### config.mk
export PLATFORM = ihp-sg13g2
export DESIGN_NAME = bcd_counter_nd_flat
export DESIGN_NICKNAME = d
export VERILOG_FILES = /design/src/rtl/bcd_counter_nd_if.sv /design/src/rtl/bcd_counter_nd.sv /design/src/flat_wrapper.sv
export SDC_FILE = /design/constraint.sdc
export NUM_CORES = 1
export LEC_CHECK = 0
export ABC_AREA = 1
export BUFFER_PORTS_ARGS = -buffer_cell sg13g2_buf_1
export CORE_ASPECT_RATIO = 0.9
export CORE_MARGIN = 24
export CORE_UTILIZATION = 58
export DETAILED_ROUTE_END_ITERATION = 8
export GPL_TIMING_DRIVEN = 0
export PLACE_DENSITY = 0.93
export SLEW_MARGIN = 20
export SYNTH_ARGS = -nofsm -noshare
export SYNTH_HDL_FRONTEND = slang
export SYNTH_SLANG_ARGS = --single-unit
### constraint.sdc
create_clock -name clk -period 1.9 [get_ports clk]
set_clock_uncertainty 0.1 [all_clocks]
set_input_delay 0 -clock clk [delete_from_list [all_inputs] [get_ports clk]]
set_output_delay 0 -clock clk [all_outputs]
set_load 0.01 [all_outputs]
### src/rtl/bcd_counter_nd_if.sv
// bcd_counter_nd_if
//   Groups the control, load and status signals of the N-digit BCD counter.
//   Clock and reset stay plain ports on the counter itself.
//
//   Signal semantics: there is no handshake. Every control input is a level
//   that is sampled on each rising clk edge. count and load_err are
//   registered outputs. tc is combinational from en, up and count.
//
//   Ports (parameter DIGITS sets din/count width to 4*DIGITS):
//     en        count enable
//     up        direction, 1 = increment, 0 = decrement
//     load      synchronous parallel load
//     din       packed BCD load value, digit 0 in bits [3:0]
//     count     registered packed BCD count
//     tc        terminal count, feeds the en of the next cascaded counter
//     load_err  registered load-clamp flag
//   Modports: master drives the controls, slave is the counter.
interface bcd_counter_nd_if #(
    parameter int DIGITS = 4
);
    logic                  en;
    logic                  up;
    logic                  load;
    logic [4*DIGITS-1:0]   din;
    logic [4*DIGITS-1:0]   count;
    logic                  tc;
    logic                  load_err;

    modport master (
        output en, up, load, din,
        input  count, tc, load_err
    );

    modport slave (
        input  en, up, load, din,
        output count, tc, load_err
    );
endinterface

### src/rtl/bcd_counter_nd.sv
// bcd_counter_nd
//   Parametrised N-digit synchronous BCD up/down counter with clock enable,
//   parallel load and a terminal-count output for cascading. All digits
//   share the one clock, so there is no ripple clocking between digits.
//
//   Optional feature macro: BCD_LOAD_CHECK_EN
//     defined   : on load, any din nibble above 9 is clamped to 9, and
//                 load_err records whether any clamp happened. load_err
//                 holds until the next load or reset.
//     undefined : din loads verbatim and load_err is tied to 0.
//
//   Ports:
//     clk    rising-edge clock
//     reset  synchronous, active-high; count <= INIT, load_err <= 0
//     bus    bcd_counter_nd_if.slave (en, up, load, din, count, tc, load_err)
//
//   Priority on each edge: reset > load > en > hold.
module bcd_counter_nd #(
    parameter int                  DIGITS = 4,
    parameter logic [4*DIGITS-1:0] INIT   = '0
) (
    input  logic              clk,
    input  logic              reset,
    bcd_counter_nd_if.slave   bus
);

    localparam int W = 4 * DIGITS;

    logic [W-1:0]    count_q;
    logic [W-1:0]    inc_val;
    logic [W-1:0]    dec_val;
    logic [W-1:0]    load_val;

    // carry[k] is high when every digit below k is 9, so digit k steps on an
    // increment. borrow[k] is the same for all-zero digits on a decrement.
    // A non-BCD nibble is neither 9 nor 0, so it stops both chains.
    logic [DIGITS:0] carry;
    logic [DIGITS:0] borrow;

    assign carry[0]  = 1'b1;
    assign borrow[0] = 1'b1;

    for (genvar k = 0; k < DIGITS; k++) begin : g_digit
        logic [3:0] d;
        assign d = count_q[4*k +: 4];

        assign carry[k+1]  = carry[k]  & (d == 4'd9);
        assign borrow[k+1] = borrow[k] & (d == 4'd0);

        // A digit at 9 receiving a carry rolls to 0. Any other value steps
        // by one modulo 16, so a loaded A-F advances until it wraps to 0.
        always_comb begin
            inc_val[4*k +: 4] = d;
            if (carry[k]) begin
                if (d == 4'd9) inc_val[4*k +: 4] = 4'd0;
                else           inc_val[4*k +: 4] = d + 4'd1;
            end
        end

        // A digit at 0 receiving a borrow rolls to 9. Others step down by
        // one, so a loaded A-F walks down through the binary range.
        always_comb begin
            dec_val[4*k +: 4] = d;
            if (borrow[k]) begin
                if (d == 4'd0) dec_val[4*k +: 4] = 4'd9;
                else           dec_val[4*k +: 4] = d - 4'd1;
            end
        end
    end

`ifdef BCD_LOAD_CHECK_EN
    logic [DIGITS-1:0] nib_bad;
    logic              load_err_q;

    for (genvar k = 0; k < DIGITS; k++) begin : g_clamp
        assign nib_bad[k]         = (bus.din[4*k +: 4] > 4'd9);
        assign load_val[4*k +: 4] = nib_bad[k] ? 4'd9 : bus.din[4*k +: 4];
    end

    always_ff @(posedge clk) begin
        if (reset) begin
            load_err_q <= 1'b0;
        end else if (bus.load) begin
            load_err_q <= |nib_bad;
        end
    end

    assign bus.load_err = load_err_q;
`else
    assign load_val     = bus.din;
    assign bus.load_err = 1'b0;
`endif

    always_ff @(posedge clk) begin
        if (reset) begin
            count_q <= INIT;
        end else if (bus.load) begin
            count_q <= load_val;
        end else if (bus.en) begin
            count_q <= bus.up ? inc_val : dec_val;
        end
    end

    assign bus.count = count_q;

    // High in the cycle before the wrap edge. Deliberately not gated by load
    // or reset so a cascade sees a pure function of en, up and count.
    assign bus.tc = bus.en & ((bus.up & carry[DIGITS]) | (~bus.up & borrow[DIGITS]));

endmodule

### src/flat_wrapper.sv
// flat-port wrapper written by rule: the top's interface ports become plain ports
module bcd_counter_nd_flat 
#(
    parameter int                  DIGITS = 4,
    parameter logic [4*DIGITS-1:0] INIT   = '0
)
  (clk, reset, bus_en, bus_up, bus_load, bus_din, bus_count, bus_tc, bus_load_err);
  bcd_counter_nd_if #(.DIGITS(DIGITS)) bus_i ();
  input  logic clk;
  input  logic reset;
  input wire logic [$bits(bus_i.en)-1:0] bus_en;
  input wire logic [$bits(bus_i.up)-1:0] bus_up;
  input wire logic [$bits(bus_i.load)-1:0] bus_load;
  input wire logic [$bits(bus_i.din)-1:0] bus_din;
  output wire logic [$bits(bus_i.count)-1:0] bus_count;
  output wire logic [$bits(bus_i.tc)-1:0] bus_tc;
  output wire logic [$bits(bus_i.load_err)-1:0] bus_load_err;
  assign bus_i.en = bus_en;
  assign bus_i.up = bus_up;
  assign bus_i.load = bus_load;
  assign bus_i.din = bus_din;
  assign bus_count = bus_i.count;
  assign bus_tc = bus_i.tc;
  assign bus_load_err = bus_i.load_err;
  bcd_counter_nd #(.DIGITS(DIGITS), .INIT(INIT)) u_core (.clk(clk), .reset(reset), .bus(bus_i));
endmodule
==> metrics.cfg, run 1 <==
[final_layout]
nNetsFinal=324
largestRegisters=u_core.bus.count x16
area_growth_syn_to_layout_pct=24.2
ff_latch_area_um2=784
layout.cell_area.non_filler_um2=3170
multiInputGateArea_um2=1550
largest_register=u_core.bus.count
largest_reg_flops=16
fillerInstances=219
layout-drive-gt1-share_pct=6.98
final_util_pct=75.3
antenna_cells=0

[yosys]
synth_seq_cells=16
yosys-top-cells-count=51 x nand2_1, 28 x inv_1, 27 x nor2_1
synth_top_area_share_pct=30.7
synth_ff_type=dfrbpq_1
yosys.area.top_type=dfrbpq_1
yosys.cell_count.top_type=nand2_1
yosys.cell_types.count=25
syn_area_um2=2550
avgSynthCellArea_um2=11.0
syn_inst=232
seq_area_frac_synth_pct=30.7
ys_warn_count=1
synth.area.top_cells=dfrbpq_1 31%, nand2_1 14%, a21oi_1 8.5%

[worst_hold_path]
worstHoldEndpoint=u_core.bus.count[0]
min_path_type=in2reg
holdPathStages=4
hold_path_startpoint=bus_en

[die]
die_h_um=111
num_tap_cells=0
num_rows=16
io_pins=39
dieWidth_um=118
fp.dieArea_um2=13100
initial_utilization_pct=60.6
core-area_um2=4210

[global_route]
grtUsageTotal_pct=6.64
first_global_vias=1611
grt_pass1_wl_mm=9.77
grt_max_degree=9
grt-ovfl-total=0
antenna_found_initial=0

[timing]
slew_headroom_pct=91.9
fmax_mhz=676
drv_fanout=0
tns_ns=0
fin_crit_sh_pct=77.8
rsz0062_at_grt=no
finalSetupViolations=0
hold_viol=0
tightest_slew_ns=0.203
slew_violations=0
whs_ns=0.00707
period_needed_ns=1.48

[drt]
wire_per_inst_um=19.6
metal4_length_um=338
totalWireLength_mm=5.90
post-route-drc-count=0
vias=1645
dr.pass1.iters=4
ant_nets=0
wl_metal2_mm=3.04
metal3_length_mm=2.52
via_per_inst=5.47
drtIter0Drc=117

[status]
status=complete, no violations

[setup_path]
endpoint_kind=flip-flop
path_delay_family=simple AND/OR/NAND/NOR gates
path_class=reg2reg
reg2reg_to=u_core.bus.count[2]
worstPathRequired_ns=1.87
crit_path_start_kind=flip-flop
crit_arrival_ns=1.45
r2r_cells=7
r2r_start=u_core.bus.count[0]
critPathSlowestCell=dlygate4sd3_1
worst-path-buf-inv=1
cp_max_fo=7
cp_cell_sequence=nor2_2, nand3_1, nand3_1, nand3b_1, nand2b_1, a21oi_1, dlygate4sd3_1
rrSetupSlack_ns=0.42
cpMostUsedCell=nand3_1
max_stage_delay_ns=0.38

[cts]
numCtsBuffers=5
clockRootBuffer=buf_4
clock_latency_ns=0.19
tritoncts=built
htreeDepth=2
cts.clk_slew.worst_paths_ns=0.04
cts_setup_buffers=0
clockBufferDepth=2
cts_resized=0
cts.sinks=16

[placed_design]
place_congestion=0.489
io_buffers=37
place_area_um2=2950
dp_hpwl_mm=4.66

[pwr]
power_density_nw_per_um2=301
max-vdd-ir-drop_mv=5.68
power_leakage_nw=79.7
p_total_w=0.000954

[run]
cap_violations=0

## metrics by stage
step,setup slack [ns],cells
finish,0.422,301
global route,0.308,301
CTS,0.433,301
detailed placement,0.524,287
global placement,0.532,284
floorplan,0.724,247
## layer usage
metal | global-route usage [%] | part of all wire [%] | vias up
Metal1 | - | - | 891
Metal2 | 17.4 | 52 | 692
Metal3 | 10.0 | 43 | 62
Metal4 | 0 | 5.7 | 0
Metal5 | 0 | 0 | -
## power by group
group	switching, W	internal (W)	total, W
Combinational	0.000148	0.0000965	0.000244
Sequential	0.0000305	0.000499	0.000529
Clock	0.0000842	0.0000965	0.000181
Total	0.000262	0.000692	0.000954
## cells by family (layout without fill, tap and decap cells)
group	after synthesis	in the layout	share of synthesized area, %
and+or+nand+nor	130	130	42.0
AOI/OAI and AO/OA	46	46	16.9
buffers and inverters	35	89	8.10
DFF	16	16	30.7
xor gates and xnor gates	3	3	1.71
other	2	17	0.569
## worst max path at each step
stage                              from                    to  slack [ns]  cells past startpoint
floorplan           u_core.bus.count[3]  u_core.bus.count[13]        0.72                     10
global placement    u_core.bus.count[0]  u_core.bus.count[13]        0.53                     10
detailed placement  u_core.bus.count[3]  u_core.bus.count[15]        0.52                     10
CTS                            bus_load   u_core.bus.count[2]        0.43                      9
global route                   bus_load   u_core.bus.count[2]        0.31                      9
finish              u_core.bus.count[0]   u_core.bus.count[2]        0.42                      7
## final cells by class
class                   count  share of cell area, %
multi-input cells         179                   48.8
plain buffers               4                  0.915
inverters                  31                   5.61
clock buffers               5                   2.29
repair buffers             49                   13.8
flip-flops and latches     16                   24.7
tie cells                  17                   3.89
## what timing repair did
item,CTS,global route
hold endpoints to repair,8,0
hold buffers,9,0
setup endpoints to repair,0,0
## placed cells by master (no fill, tap or decap)
master and n:
nand2_1 51, buf_1 44, inv_1 28, nor2_1 27, a21oi_1 24, nand3_1 22
o21ai_1 17, dfrbpq_1 16, tiehi 16, dlygate4sd3_1 9, nor2_2 7, nor3_1 6
nand2_2 5, buf_4 5, nor2b_1 4, xnor2_1 3, nand2b_1 3, a22oi_1 3
inv_2 2, nand3b_1 2, nor4_1 1, inv_4 1, nor2b_2 1, a221oi_1 1
and2_1 1, a21o_1 1, tielo 1
## worst register-to-register path: stages (launching register included)
cell and delay [ns]:
dfrbpq_1 0.25, nor2_2 0.13, nand3_1 0.21, nand3_1 0.10, nand3b_1 0.09, nand2b_1 0.05, a21oi_1 0.05, dlygate4sd3_1 0.38
(Power assumes the default switching activity.)
==> run 2: changes to the inputs <==
Settings changed: CORE_UTILIZATION 58 to 55, PLACE_DENSITY 0.93 to 0.89.
Clock period 1.9 ns to 1.45 ns, I/O delays scaled along.
==> run 2 against run 1 <==
Against the previous run:
- sequential cell count unchanged
- clock-buffer cell count stayed put
- combinational power grew 36%
- sequential power grew 31%
- die area grew 3.2%
- via count up 1.3%
- critical endpoint is now u_core.bus.count[13]
- highest routed layer unchanged
==> metrics.cfg, run 2 (synthesized netlist as in run 1, its figures left out) <==
[placed_design]
io_buffers=37
place_congestion=0.500
dp_hpwl_mm=4.72
pre_cts_ws_ns=0.0203

[setup_path]
endpoint_kind=flip-flop
r2r_cells=7
reg2reg_to=u_core.bus.count[13]
path_class=reg2reg
crit_arrival_ns=1.31
r2r_start=u_core.bus.count[4]
crit_path_start_kind=flip-flop
cp_max_fo=7
rrSetupSlack_ns=0.12
worstPathRequired_ns=1.43

[drt]
ant_nets=0
metal4_length_um=317
totalWireLength_mm=6.18
metal3_length_mm=2.64
vias=1666
dr.pass1.iters=4
post-route-drc-count=0
wire_per_inst_um=20.2
wl_metal2_mm=3.22
via_per_inst=5.46
drtIter0Drc=128

[global_route]
grt_use_metal3_pct=9.91
grt-ovfl-total=0
first_global_vias=1611
gr-max-usage-layer=Metal2
grt_util_metal4_pct=0
grt_max_degree=9
grtUsageTotal_pct=6.59
grt_pass1_wl_mm=9.78
use_metal2_pct=17.3
antenna_found_initial=0

[timing]
slew_headroom_pct=91.3
whs_ns=0.00562
fmax_mhz=750
fin_crit_sh_pct=91.9
finalSetupViolations=0
period_needed_ns=1.33
drv_fanout=0
hold_viol=0
slew_violations=0
tightest_slew_ns=0.219
setup_ws_ns=0.117

[cts]
clockBufferDepth=2
clockRootBuffer=buf_4
clock_latency_ns=0.19
cts.sinks=16
cts.clk_slew.worst_paths_ns=0.04
htreeDepth=2
tritoncts=built
numCtsBuffers=5

[worst_hold_path]
worstHoldEndpoint=u_core.bus.count[2]
min_path_type=in2reg
holdPathStages=4
hold_path_startpoint=bus_en

[final_layout]
nNetsFinal=328
final_cell_mix=51 x nand2_1, 48 x buf_1, 28 x inv_1, 27 x nor2_1, 24 x a21oi_1
antenna_cells=0
largest_register=u_core.bus.count
largest_reg_flops=16
layout-drive-gt1-share_pct=6.89
final_util_pct=74.0
largestRegisters=u_core.bus.count x16
area_growth_syn_to_layout_pct=25.4
final_common_cell=nand2_1

[die]
fp.dieArea_um2=13500
core-area_um2=4330
num_tap_cells=0
initial_utilization_pct=59.0
dieWidth_um=120
die_h_um=113
io_pins=39
num_rows=16

[run]
cap_violations=0

[pwr]
max-vdd-ir-drop_mv=4.08
power_density_nw_per_um2=394
power_leakage_nw=81.7

[status]
status=complete, no violations

==> run 2: worst max-delay path by stage <==
stage,from,to,slack (ns),cells past startpoint
2_1_floorplan,u_core.bus.count[3],u_core.bus.count[13],0.27,10
3_3_place_gp,u_core.bus.count[3],u_core.bus.count[15],0.04,10
3_5_place_dp,u_core.bus.count[3],u_core.bus.count[13],0.02,10
4_1_cts,u_core.bus.count[0],u_core.bus.count[13],0.008,10
5_1_grt,u_core.bus.count[4],u_core.bus.count[13],-0.03,7
6_report,u_core.bus.count[4],u_core.bus.count[13],0.12,7
==> run 2: final cells by class <==
type,instances,area [µm²]
Buffer,4,29.0
Timing Repair Buffer,53,466
Multi-Input combinational cell,179,1550
Sequential cell,16,784
Inverter,31,178
Fill cell,240,1120
Tie cell,17,123
Clock buffer,5,72.6
==> run 2: worst max-delay path, stage by stage (launching register included) <==
cell      delay, ns
dfrbpq_1       0.25
nor2_2         0.13
nand3_1        0.16
a21oi_1        0.15
nand2_2        0.16
nor2b_2        0.12
nand2_1        0.07
nor2b_1        0.08
==> run 2: power by group <==
| group | switching (W) | internal, W |
|---|---|---|
| sequential | 0.0000406 | 0.000654 |
| clock | 0.000111 | 0.000126 |
| combinational | 0.000201 | 0.000130 |
==> run 2: stage by stage <==
stage          power [W]  area [µm²]  setup TNS, ns  std cells
3_5_place_dp     0.00100        2950              0        287
4_1_cts          0.00125        3170              0        301
5_1_grt          0.00134        3200        -0.0788        305
2_1_floorplan   0.000907        2660              0        247
3_3_place_gp    0.000993        2930              0        284
6_report         0.00126        3200              0        305
==> run 2: layer usage <==
layer   up-vias  part of all wire (%)
Metal1      896                     -
Metal2      696                    52
Metal3       74                    43
Metal4        0                   5.1
Metal5        -                     0
==> run 2: timing repair <==
action	4_1_cts	5_1_grt
hold endpoints to repair	8	0
hold buffers	9	0
resized for setup	0	0
setup endpoints to repair	0	9
setup buffers	0	4
